## src/rtl/musa_ctrl_pkg.sv

```systemverilog
// Shared encodings for the multicycle control sequencer: states, opcodes,
// PC source and ALU operation selects, operand mux codes and the wait limit.
package musa_ctrl_pkg;

   typedef enum logic [3:0] {
      ST_FETCH  = 4'd0,
      ST_DECODE = 4'd1,
      ST_EXEC   = 4'd2,
      ST_MEM    = 4'd3,
      ST_WB     = 4'd4,
      ST_BRANCH = 4'd5,
      ST_JUMP   = 4'd6,
      ST_STACK  = 4'd7
   } state_e;

   localparam logic [5:0] OP_R    = 6'b000000;
   localparam logic [5:0] OP_J    = 6'b000010;
   localparam logic [5:0] OP_BEQ  = 6'b000100;
   localparam logic [5:0] OP_ADDI = 6'b001000;
   localparam logic [5:0] OP_LW   = 6'b100011;
   localparam logic [5:0] OP_SW   = 6'b101011;
   localparam logic [5:0] OP_PUSH = 6'b111000;
   localparam logic [5:0] OP_POP  = 6'b111001;

   localparam logic [2:0] PC_HOLD   = 3'd0;
   localparam logic [2:0] PC_SEQ    = 3'd1;
   localparam logic [2:0] PC_BRANCH = 3'd2;
   localparam logic [2:0] PC_JUMP   = 3'd3;

   localparam logic [2:0] ALU_NOP  = 3'd0;
   localparam logic [2:0] ALU_ADD  = 3'd1;
   localparam logic [2:0] ALU_SUB  = 3'd2;
   localparam logic [2:0] ALU_FUNC = 3'd3;

   localparam logic [1:0] SEL_PC   = 2'd0;
   localparam logic [1:0] SEL_RD1  = 2'd1;
   localparam logic [1:0] SEL_OUT  = 2'd2;
   localparam logic [1:0] SEL_FOUR = 2'd3;

   localparam logic [3:0] WAIT_LIMIT = 4'd15;

endpackage

```

## src/rtl/multicycle_sequencer_wait_timer.sv

```systemverilog
// Memory wait watchdog: counts stalled access cycles and flags expiry when
// the count sits at the limit while the access is still stalled.
module wait_timer
   import musa_ctrl_pkg::*;
(
   input  logic clk,
   input  logic rst_n,
   input  logic clr_i,
   input  logic en_i,
   output logic expire_o
);

   logic [3:0] cnt_q, cnt_d;

   always_comb begin
      cnt_d = cnt_q;
      if (clr_i) begin
         cnt_d = '0;
      end else if (en_i) begin
         cnt_d = cnt_q + 4'd1;
      end
   end

   always_ff @(posedge clk or negedge rst_n) begin
      if (!rst_n) begin
         cnt_q <= '0;
      end else begin
         cnt_q <= cnt_d;
      end
   end

   assign expire_o = en_i && (cnt_q == WAIT_LIMIT);

endmodule

```

## src/rtl/multicycle_sequencer.sv

```systemverilog
// Multicycle CPU control sequencer: Moore decode of state and latched opcode
// into datapath strobes, with a memory-wait watchdog.
//   state  | meaning
//   FETCH  | read instruction, PC+4; wait for mem_ready
//   DECODE | latch opcode, compute branch target, dispatch
//   EXEC   | ALU op for R-type / address or immediate add
//   MEM    | LW read or SW write until mem_ready
//   WB     | register write-back, retire
//   BRANCH | compare operands, conditional PC write, retire
//   JUMP   | PC <- jump target, retire
//   STACK  | PUSH write or POP read until mem_ready
module multicycle_sequencer
   import musa_ctrl_pkg::*;
(
   input  logic       clk,
   input  logic       rst,
   input  logic [5:0] opcode,
   input  logic       zero,
   input  logic       mem_ready,
   output logic       pc_write,
   output logic       ir_write,
   output logic       mem_read,
   output logic       mem_write,
   output logic       reg_write,
   output logic       mem_to_reg,
   output logic       reg_dst,
   output logic       push,
   output logic       pop,
   output logic [2:0] pc_src,
   output logic [2:0] alu_op,
   output logic [1:0] data_a_select,
   output logic [1:0] data_b_select,
   output logic       retire,
   output logic       illegal,
   output logic       mem_err,
   output logic [3:0] state
);

   state_e     state_q, state_d;
   logic [5:0] op_q, op_d;
   logic       mem_access, timer_en, timer_clr, expire;

   // Only these states ever drive mem_read or mem_write.
   assign mem_access = (state_q == ST_FETCH) || (state_q == ST_MEM) || (state_q == ST_STACK);
   assign timer_en   = mem_access && !mem_ready;
   assign timer_clr  = (state_d != state_q) || expire;

   wait_timer u_wait_timer (
      .clk      (clk),
      .rst_n    (rst),
      .clr_i    (timer_clr),
      .en_i     (timer_en),
      .expire_o (expire)
   );

   always_ff @(posedge clk or negedge rst) begin
      if (!rst) begin
         state_q <= ST_FETCH;
         op_q    <= '0;
      end else begin
         state_q <= state_d;
         op_q    <= op_d;
      end
   end

   always_comb begin
      state_d       = state_q;
      op_d          = op_q;
      pc_write      = 1'b0;
      ir_write      = 1'b0;
      mem_read      = 1'b0;
      mem_write     = 1'b0;
      reg_write     = 1'b0;
      mem_to_reg    = 1'b0;
      reg_dst       = 1'b0;
      push          = 1'b0;
      pop           = 1'b0;
      retire        = 1'b0;
      illegal       = 1'b0;
      mem_err       = 1'b0;
      pc_src        = PC_HOLD;
      alu_op        = ALU_NOP;
      data_a_select = SEL_PC;
      data_b_select = SEL_PC;

      unique case (state_q)
         ST_FETCH: begin
            mem_read      = 1'b1;
            data_b_select = SEL_FOUR;
            alu_op        = ALU_ADD;
            pc_src        = PC_SEQ;
            if (mem_ready) begin
               ir_write = 1'b1;
               pc_write = 1'b1;
               state_d  = ST_DECODE;
            end
         end
         ST_DECODE: begin
            op_d          = opcode;
            data_b_select = SEL_OUT;
            alu_op        = ALU_ADD;
            case (opcode)
               OP_R, OP_LW, OP_SW, OP_ADDI: state_d = ST_EXEC;
               OP_BEQ:                      state_d = ST_BRANCH;
               OP_J:                        state_d = ST_JUMP;
               OP_PUSH, OP_POP:             state_d = ST_STACK;
               default: begin
                  illegal = 1'b1;
                  state_d = ST_FETCH;
               end
            endcase
         end
         ST_EXEC: begin
            data_a_select = SEL_RD1;
            if (op_q == OP_R) begin
               alu_op        = ALU_FUNC;
               data_b_select = SEL_RD1;
               state_d       = ST_WB;
            end else begin
               alu_op        = ALU_ADD;
               data_b_select = SEL_OUT;
               state_d       = (op_q == OP_ADDI) ? ST_WB : ST_MEM;
            end
         end
         ST_MEM: begin
            mem_read  = (op_q == OP_LW);
            mem_write = (op_q == OP_SW);
            if (mem_ready) begin
               if (op_q == OP_LW) begin
                  state_d = ST_WB;
               end else begin
                  retire  = 1'b1;
                  state_d = ST_FETCH;
               end
            end
         end
         ST_WB: begin
            reg_write  = 1'b1;
            mem_to_reg = (op_q == OP_LW) || (op_q == OP_POP);
            reg_dst    = (op_q == OP_R);
            retire     = 1'b1;
            state_d    = ST_FETCH;
         end
         ST_BRANCH: begin
            alu_op        = ALU_SUB;
            data_a_select = SEL_RD1;
            data_b_select = SEL_RD1;
            pc_src        = PC_BRANCH;
            pc_write      = zero;
            retire        = 1'b1;
            state_d       = ST_FETCH;
         end
         ST_JUMP: begin
            pc_src   = PC_JUMP;
            pc_write = 1'b1;
            retire   = 1'b1;
            state_d  = ST_FETCH;
         end
         ST_STACK: begin
            if (op_q == OP_POP) begin
               pop      = 1'b1;
               mem_read = 1'b1;
               if (mem_ready) state_d = ST_WB;
            end else begin
               push      = 1'b1;
               mem_write = 1'b1;
               if (mem_ready) begin
                  retire  = 1'b1;
                  state_d = ST_FETCH;
               end
            end
         end
         default: state_d = ST_FETCH;
      endcase

      // Watchdog expiry abandons the instruction: no strobes, no retire.
      if (expire) begin
         state_d    = ST_FETCH;
         mem_err    = 1'b1;
         pc_write   = 1'b0;
         ir_write   = 1'b0;
         mem_read   = 1'b0;
         mem_write  = 1'b0;
         reg_write  = 1'b0;
         mem_to_reg = 1'b0;
         reg_dst    = 1'b0;
         push       = 1'b0;
         pop        = 1'b0;
         retire     = 1'b0;
      end

      // Reset must silence outputs immediately, not at the next edge.
      if (!rst) begin
         pc_write      = 1'b0;
         ir_write      = 1'b0;
         mem_read      = 1'b0;
         mem_write     = 1'b0;
         reg_write     = 1'b0;
         mem_to_reg    = 1'b0;
         reg_dst       = 1'b0;
         push          = 1'b0;
         pop           = 1'b0;
         retire        = 1'b0;
         illegal       = 1'b0;
         mem_err       = 1'b0;
         pc_src        = PC_HOLD;
         alu_op        = ALU_NOP;
         data_a_select = SEL_PC;
         data_b_select = SEL_PC;
      end
   end

   assign state = state_q;

endmodule

```

## config.mk

```make
export PLATFORM = asap7
export DESIGN_NAME = multicycle_sequencer
export DESIGN_NICKNAME = d
export VERILOG_FILES = /design/src/rtl/musa_ctrl_pkg.sv /design/src/rtl/multicycle_sequencer_wait_timer.sv /design/src/rtl/multicycle_sequencer.sv
export SDC_FILE = /design/constraint.sdc
export NUM_CORES = 1
export LEC_CHECK = 0
export BUFFER_PORTS_ARGS = -buffer_cell BUFx2_ASAP7_75t_R
export CORE_MARGIN = 2
export CORE_UTILIZATION = 40
export CORNER = BC
export DETAILED_ROUTE_END_ITERATION = 10
export HOLD_SLACK_MARGIN = 8.0
export PLACE_DENSITY = 0.63
export SYNTH_ARGS = -nofsm -noshare
export SYNTH_HDL_FRONTEND = slang
export SYNTH_SLANG_ARGS = --single-unit
```

## constraint.sdc

```tcl
# times in ps, capacitances in fF
create_clock -name clk -period 560 [get_ports clk]
set_input_delay 84 -clock clk [delete_from_list [all_inputs] [get_ports clk]]
set_output_delay 84 -clock clk [all_outputs]
set_load 1 [all_outputs]
```

==> out/results.tsv, run 1 <==
stage	metric	value	unit
timing	Clock Skews	2.27	ps
setup_path	critical path startpoint category	register	
detailed_routing	routed vias/inst	6.65	
setup_path	Reg2Reg Setup Slack	299	ps
detailed_routing	DR vias	1629	
setup_path	r2r endpoint	u_wait_timer.cnt_q[2]	
setup_path	Worst setup EP type	output port	
finish	Storage cell area	4.93	sq um
place	Final Wtd Congestion	0.508	
die	Die Span Y	10.8	um
place	post-DP HPWL	377	um
finish	nets	208	
setup_path	WP data required	476	ps
die	Top Ports	36	
pwr	total power	229	uW
clock_tree	Post-CTS Repair Setup Buffers	0	
pwr	Static Leak	12.4	nW
yosys	post-synthesis cell area	18.5	sq um
setup_path	reg2reg path depth	6	
pwr	Seq pwr share	34.1	%
timing	min Tclk post-route	326	ps
clock_tree	CTS tree	built	
finish	fin area	21.9	sq um
pwr	clock share of power	9.6	%
die	Die Wd	10.8	um
clock_tree	Post-CTS Resized	0	
detailed_routing	residual DRC count	0	
yosys	Yosys top cell area share	26.7	%
finish	fraction of layout instances using a drive strength above 1	38.6	%
die	core box area	43.4	sq um
place	DP Cell Count	241	
setup_path	critical path arrival	242	ps
yosys	Synth Register Bits	13	
timing	period utilization	58.3	%
pwr	Net Switching	100	uW
yosys	Syn Area/Cell	0.115	sq um
pwr	pwr dens	10500	mW/mm^2
die	Starting Density	42.5	%
finish	non-filler cells, final	245	
finish	multi-input combinational cell area	11.6	sq um
timing	Max Freq	3060	MHz
global_route	GRT Overall Usage	4.94	%
yosys	cell taking the most area after synthesis	DFFASRHQNx1	
finish	Fillers	269	
timing	Slew headroom	65.6	%
yosys	synthesized instance count	160	
yosys	Async SR Flop Fraction	100	%
clock_tree	# H-tree levels	1	
detailed_routing	drt wl/cell	1.91	um
yosys	Commonest cells post-synth	AND3x1, AO21x1, INVx1	
hold_path	hold_sp	u_wait_timer.cnt_q[2]	
clock_tree	maximum buffer depth of the clock tree	2	
pwr	internal power	129	uW
yosys	Top FF cell, synth	DFFASRHQNx1	
timing	Setup TNS	0	ps
clock_tree	Clk pin slew, worst setup/hold paths	18	ps
yosys	Area contributors post-synth	DFFASRHQNx1, AND3x1, AO21x1	
yosys	Distinct cells, synth	33	
clock_tree	Hold Buf Count CTS	0	
setup_path	Critical Path Sink	mem_read	
place	Port Buffer Count	31	
detailed_routing	routed wire length	467	um
status	outcome	completed	
timing	max-slew violations	0	
clock_tree	TritonCTS Buffers	3	
setup_path	Setup crit start	state[0]	
die	die area	116	sq um
place	cell area after placement	21.6	sq um
finish	Ant. Diodes	0	
global_route	first-pass GRT wire length	738	um
setup_path	Crit Path Max Fanout	19	
run	Max-Cap Viols	0	
finish	Syn-to-layout area delta	18.8	%
setup_path	launching point of the worst reg2reg path	state[0]	
hold_path	Hold Path Class	reg2reg	
setup_path	Crit Path Category	reg2out	
clock_tree	# clock sinks	13	
timing	Worst Max-Slew Pin Slew	110	ps
timing	Final setup violation count	0	
yosys	Synth Warn #	1	
clock_tree	worst skew pair latency	32	ps
pwr	peak supply drop	1650	uV
yosys	sequential fraction of the synthesis area	26.7	%
pwr	Combinational Power Share	56.3	%
global_route	vias in the first global route	1483	
detailed_routing	DR pass1 iterations	4	
global_route	grt total ovfl	0	
pwr	sw frac	43.7	%
timing	Hold Violations, Final	0	
timing	WHS	51.3	ps
global_route	largest net degree at the start of global routing	29	
clock_tree	Clock Tree Root	BUFx2	
detailed_routing	drt initial violations	24	
detailed_routing	antenna-violating nets left	0	
timing	RSZ-0062 raised after global routing	false	
die	Core Rows	24	
==> registers in the layout, indices dropped and copies added, names as in the netlist <==
name,flops
op_q,6
u_wait_timer.cnt_q,4
state,3
==> power by group through the flow <==
stage	clock [mW]	sequential (mW)	combinational [mW]
3_5_place_dp	0	0.0791	0.129
5_1_grt	0.0232	0.0800	0.135
2_1_floorplan	0	0.0639	0.128
3_3_place_gp	0	0.0784	0.127
6_report	0.0220	0.0783	0.129
4_1_cts	0.0223	0.0782	0.129
==> how the worst min path moves through the flow <==
stage | end | slack, ps | depth (start not counted)
global placement | u_wait_timer.cnt_q[2] | 49 | 2
CTS | u_wait_timer.cnt_q[2] | 51 | 2
global route | u_wait_timer.cnt_q[2] | 53 | 2
detailed placement | u_wait_timer.cnt_q[2] | 50 | 2
floorplan | u_wait_timer.cnt_q[2] | 48 | 2
finish | u_wait_timer.cnt_q[2] | 51 | 2
==> layout make-up <==
cell class	count	area share, %
Inverter	15	3.06
Tap cell	48	6.38
Timing Repair Buffer	31	10.3
Sequential cell	13	22.5
Tie cell	17	3.39
Clock buffer	4	1.33
Multi-Input combinational cell	117	53.1
==> routing by layer <==
metal	track usage, %	wire length, um
M7	0	0
M6	0	0
M5	1.31	19
M4	1.80	39
M3	11.0	245
M2	9.56	162
==> kinds of logic (layout without fill, tap and decap cells) <==
group / after synthesis / count (layout) / share of synthesized area (%)
simple gates: 75 / 75 / 38.2
compound gates: 39 / 39 / 22.2
buf+inv: 28 / 50 / 9.79
flops: 13 / 13 / 26.7
xor+xnor: 3 / 3 / 2.61
other cells: 2 / 17 / 0.474
==> cells in the final DEF, fill, tap and decap left out, types with 8 or more instances in the layout <==
master and n:
OA21x2 12, OR3x1 8, INVx1 14, OR2x2 8, AND3x1 15, AO21x1 15
BUFx2 35, TIEHIx1 13, AND2x2 10, NAND2x1 9, DFFASRHQNx1 13
==> stage by stage <==
| step | setup slack, ps | util (%) |
|---|---|---|
| floorplan | 309 | - |
| global placement | 273 | 49.9 |
| detailed placement | 271 | 49.9 |
| CTS | 234 | 50.5 |
| global route | 226 | 50.5 |
| finish | 234 | 50.5 |
==> worst max-delay path, stage by stage (launching register included) <==
cell,delay (ps)
DFFASRHQNx1,85
NAND2x1,28
OR2x2,28
AO21x1,22
OA211x2,30
BUFx2,15
Note: power is estimated with default switching activity, not from simulation.
==> run 2: changes to the inputs <==
- clock period: 560 -> 341 ps (I/O delays scaled with it)
==> run 2 against run 1 <==
  * Die area stayed put
  * Highest routed layer unchanged
  * Sequential power grew 65%
  * Clock skew is 0.55 ps higher
  * Critical endpoint unchanged
  * Worst setup slack lost 190 ps
  * Largest power group unchanged
  * Wire length decreased by 0.64%
  * Non-clock buffer count unchanged
==> out/results.tsv, run 2 (synthesis results as in run 1) <==
stage	metric	value	unit
timing	Final setup violation count	0	
global_route	largest net degree at the start of global routing	29	
detailed_routing	antenna-violating nets left	0	
detailed_routing	M3 WL	237	um
timing	RSZ-0062 raised after global routing	false	
detailed_routing	routed vias/inst	6.44	
detailed_routing	drt initial violations	12	
finish	Most flops, register	op_q	
finish	Syn-to-layout area delta	18.8	%
die	Die Wd	10.8	um
timing	Slew headroom	64.7	%
clock_tree	Post-CTS Repair Setup Buffers	0	
finish	fin area	21.9	sq um
timing	WHS	26.6	ps
die	die area	116	sq um
detailed_routing	routed wire length	464	um
setup_path	Worst setup EP type	output port	
setup_path	Crit Path Max Fanout	19	
pwr	peak supply drop	2490	uV
timing	Worst Max-Slew Pin Slew	113	ps
pwr	Static Leak	12.4	nW
timing	period utilization	87.3	%
detailed_routing	drt wl/cell	1.89	um
die	Die Span Y	10.8	um
setup_path	critical path startpoint category	register	
clock_tree	Hold Buf Count CTS	0	
detailed_routing	highest metal used	M5	
finish	fraction of layout instances using a drive strength above 1	38.6	%
place	post-DP HPWL	367	um
detailed_routing	M4 Routed Length	40	um
clock_tree	# clock sinks	13	
finish	max reg flops	6	
status	outcome	completed	
die	core box area	43.4	sq um
clock_tree	TritonCTS Buffers	3	
finish	most common cell after layout, fill and taps aside	BUFx2	
detailed_routing	DRT M2 WL	168	um
finish	nets	208	
timing	Setup TNS	0	ps
clock_tree	maximum buffer depth of the clock tree	2	
hold_path	Hold Path Class	in2async	
clock_tree	Post-CTS Resized	0	
global_route	vias in the first global route	1457	
die	Core Rows	24	
die	Starting Density	42.5	%
die	Top Ports	36	
detailed_routing	DR pass1 iterations	4	
clock_tree	CTS tree	built	
place	Port Buffer Count	31	
clock_tree	worst skew pair latency	32	ps
place	cell area after placement	21.6	sq um
clock_tree	# H-tree levels	1	
timing	min Tclk post-route	298	ps
finish	commonest cells after routing, fill and taps aside	BUFx2, AO21x1, AND3x1, INVx1	
setup_path	WP data required	290	ps
timing	Clock Skews	2.82	ps
global_route	grt total ovfl	0	
pwr	pwr dens	17200	mW/mm^2
detailed_routing	DR vias	1578	
run	Max-Cap Viols	0	
global_route	first-pass GRT wire length	724	um
setup_path	critical path arrival	247	ps
global_route	GRT Overall Usage	4.88	%
place	Final Wtd Congestion	0.538	
finish	Ant. Diodes	0	
setup_path	Crit Path Category	reg2out	
clock_tree	Clk pin slew, worst setup/hold paths	21	ps
timing	max-slew violations	0	
timing	Max Freq	3360	MHz
clock_tree	Clock Tree Root	BUFx2	
timing	Hold Violations, Final	0	
detailed_routing	residual DRC count	0	
run 2: stage by stage:
step / setup WS, ps / total power [mW] / instances / util (%)
floorplan: 124 / 0.315 / 175 / -
global placement: 89.3 / 0.338 / 241 / 49.9
detailed placement: 84.5 / 0.340 / 241 / 49.9
CTS: 47.6 / 0.377 / 245 / 50.5
global route: 39.2 / 0.391 / 245 / 50.5
finish: 43.3 / 0.376 / 245 / 50.5
run 2: metal layers:
layer / GRT usage, % / up-vias
M7: 0 / -
M6: 0 / 0
M5: 1.42 / 0
M4: 1.73 / 26
M3: 10.3 / 83
M2: 10.0 / 854
M1: - / 615
run 2: final timing paths:
| path | from | end | slack, ps | depth (start not counted) |
|---|---|---|---|---|
| max | state[0] | mem_read | 43 | 5 |
| min | rst | state[2] | 27 | 1 |
| max reg2reg | state[0] | u_wait_timer.cnt_q[2] | 74 | 6 |
| min reg2reg | u_wait_timer.cnt_q[2] | u_wait_timer.cnt_q[2] | 51 | 2 |
| max in group asynchronous | rst | op_q[5] | 295 | 1 |
| min in group clk | opcode[0] | op_q[0] | 39 | 2 |
run 2: power by group:
group	switching (mW)	internal (mW)
sequential	0.0459	0.0830
combinational	0.0970	0.114
clock	0.0212	0.0156
run 2: cell type report:
cell class              count  area, sq um
flip-flops and latches     13         4.93
clock buffers               4        0.292
multi-input cells         117         11.6
well taps                  48         1.40
fillers                   262         21.5
repair buffers             31         2.26
inverters                  15        0.671
tie cells                  17        0.744
run 2: worst max-delay path, stage by stage (launching register included):
cell,delay [ps]
DFFASRHQNx1,87
NAND2x1,28
OR2x2,28
AO21x1,21
OA211x2,30
BUFx2,15
==> run 3: changes to the inputs <==
- clock period: 341 -> 290 ps (I/O delays scaled with it)
==> run 3 against run 2 <==
  * Cell count up 1.6%
  * Critical endpoint unchanged
  * Largest power group unchanged
  * Register-to-register slack worse by 24 ps
  * Hold slack worse by 6.1 ps
  * Clock power up 12%
  * Non-clock buffer count up 4
  * Flip-flop and latch count unchanged
  * Critical path type unchanged
==> out/results.tsv, run 3 (synthesis results as in run 1) <==
stage	metric	value	unit
pwr	peak supply drop	2620	uV
timing	RSZ-0062 raised after global routing	false	
setup_path	reg2reg path depth	6	
die	Die Wd	10.8	um
finish	Most flops, register	op_q	
clock_tree	Clock Tree Root	BUFx2	
setup_path	Worst setup EP type	output port	
detailed_routing	antenna-violating nets left	0	
finish	Core Util, Final	51.3	%
place	cell area after placement	22.0	sq um
detailed_routing	DR pass1 iterations	2	
clock_tree	Clk pin slew, worst setup/hold paths	19	ps
pwr	Static Leak	12.9	nW
detailed_routing	routed vias/inst	6.56	
timing	Hold Violations, Final	0	
clock_tree	TritonCTS Buffers	3	
clock_tree	CTS tree	built	
setup_path	launching point of the worst reg2reg path	state[0]	
timing	Max Freq	3750	MHz
place	worst slack, placed	56.9	ps
place	post-DP HPWL	378	um
die	Starting Density	42.5	%
detailed_routing	drt wl/cell	1.87	um
timing	Slew headroom	74.4	%
setup_path	Crit Path Max Fanout	11	
die	Top Ports	36	
clock_tree	Post-CTS Repair Setup Buffers	0	
pwr	Net Switching	192	uW
setup_path	Crit Path Category	reg2out	
setup_path	critical path startpoint category	register	
clock_tree	Post-CTS Resized	0	
global_route	first-pass GRT wire length	738	um
finish	nets	212	
global_route	largest net degree at the start of global routing	29	
setup_path	Reg2Reg Setup Slack	50	ps
finish	fraction of layout instances using a drive strength above 1	39.8	%
finish	fin area	22.3	sq um
timing	max-slew violations	0	
timing	period utilization	92.0	%
clock_tree	Hold Buf Count CTS	0	
detailed_routing	routed wire length	465	um
run	Max-Cap Viols	0	
die	Core Rows	24	
finish	most common cell after layout, fill and taps aside	BUFx2	
timing	min Tclk post-route	267	ps
pwr	clock share of power	9.3	%
detailed_routing	residual DRC count	0	
pwr	pwr dens	20000	mW/mm^2
die	Die Span Y	10.8	um
timing	fin worst setup slack	23.3	ps
detailed_routing	drt initial violations	16	
place	Port Buffer Count	31	
clock_tree	maximum buffer depth of the clock tree	2	
timing	Clock Skews	2.50	ps
pwr	sw frac	43.1	%
pwr	Combinational Power Share	59.3	%
pwr	internal power	253	uW
setup_path	WP data required	247	ps
finish	Ant. Diodes	0	
global_route	grt total ovfl	0	
setup_path	critical path arrival	223	ps
clock_tree	worst skew pair latency	32	ps
place	Final Wtd Congestion	0.540	
clock_tree	# H-tree levels	1	
detailed_routing	DR vias	1634	
status	outcome	completed	
die	core box area	43.4	sq um
setup_path	r2r endpoint	u_wait_timer.cnt_q[2]	
global_route	vias in the first global route	1515	
die	die area	116	sq um
timing	Setup TNS	0	ps
clock_tree	# clock sinks	13	
timing	Final setup violation count	0	
finish	max reg flops	6	
hold_path	Hold Path Class	in2async	
finish	Syn-to-layout area delta	20.7	%
global_route	GRT Overall Usage	4.98	%
finish	commonest cells after routing, fill and taps aside	BUFx2, AO21x1, AND3x1, INVx1	
timing	Worst Max-Slew Pin Slew	81.9	ps
pwr	Seq pwr share	31.4	%
## run 3: cell count changes in the layout (fill, tap and decap cells not counted)
cell	before	now
BUFx3	0	4
## run 3: final cells by class
type	count	area (sq um)
fillers	261	21.1
well taps	48	1.40
flip-flops and latches	13	4.93
repair buffers	35	2.61
clock buffers	4	0.292
multi-input cells	117	11.6
inverters	15	0.671
tie cells	17	0.744
## run 3: worst max path at each step
stage | from | endpoint | slack [ps] | cells after the start
global route | state[0] | mem_read | 17 | 5
floorplan | u_wait_timer.cnt_q[0] | u_wait_timer.cnt_q[2] | 80 | 6
global placement | state[0] | u_wait_timer.cnt_q[2] | 61 | 6
CTS | state[0] | mem_read | 25 | 5
detailed placement | state[0] | u_wait_timer.cnt_q[2] | 57 | 6
finish | state[0] | mem_read | 23 | 5
## run 3: stage by stage
| stage | hold WS (ps) | std cells | total power, mW |
|---|---|---|---|
| floorplan | 26.6 | 175 | 0.370 |
| global placement | 49.2 | 245 | 0.402 |
| detailed placement | 50.8 | 245 | 0.405 |
| CTS | 20.5 | 249 | 0.447 |
| global route | 18.4 | 249 | 0.463 |
| finish | 20.5 | 249 | 0.445 |
## run 3: power by group through the flow
stage                     clock network, mW  logic [mW]  registers (mW)
final                                0.0414       0.264           0.140
after global routing                 0.0453       0.275           0.143
after CTS                            0.0430       0.265           0.140
after detailed placement                  0       0.264           0.141
after global placement                    0       0.262           0.140
after floorplan                           0       0.247           0.123
## run 3: routing by layer
layer	GRT usage, %	up-vias	routed length (um)
M4	2.37	28	45
M7	0	-	0
M2	9.86	862	158
M6	0	0	0
M5	1.38	0	20
M3	10.4	121	240
M1	-	623	-
## run 3: worst max-delay path, cell delays in order (launching register included)
cell and delay, ps:
DFFASRHQNx1 70, NAND2x1 25, OR2x2 27, AO21x1 22
OA211x2 30, BUFx2 15
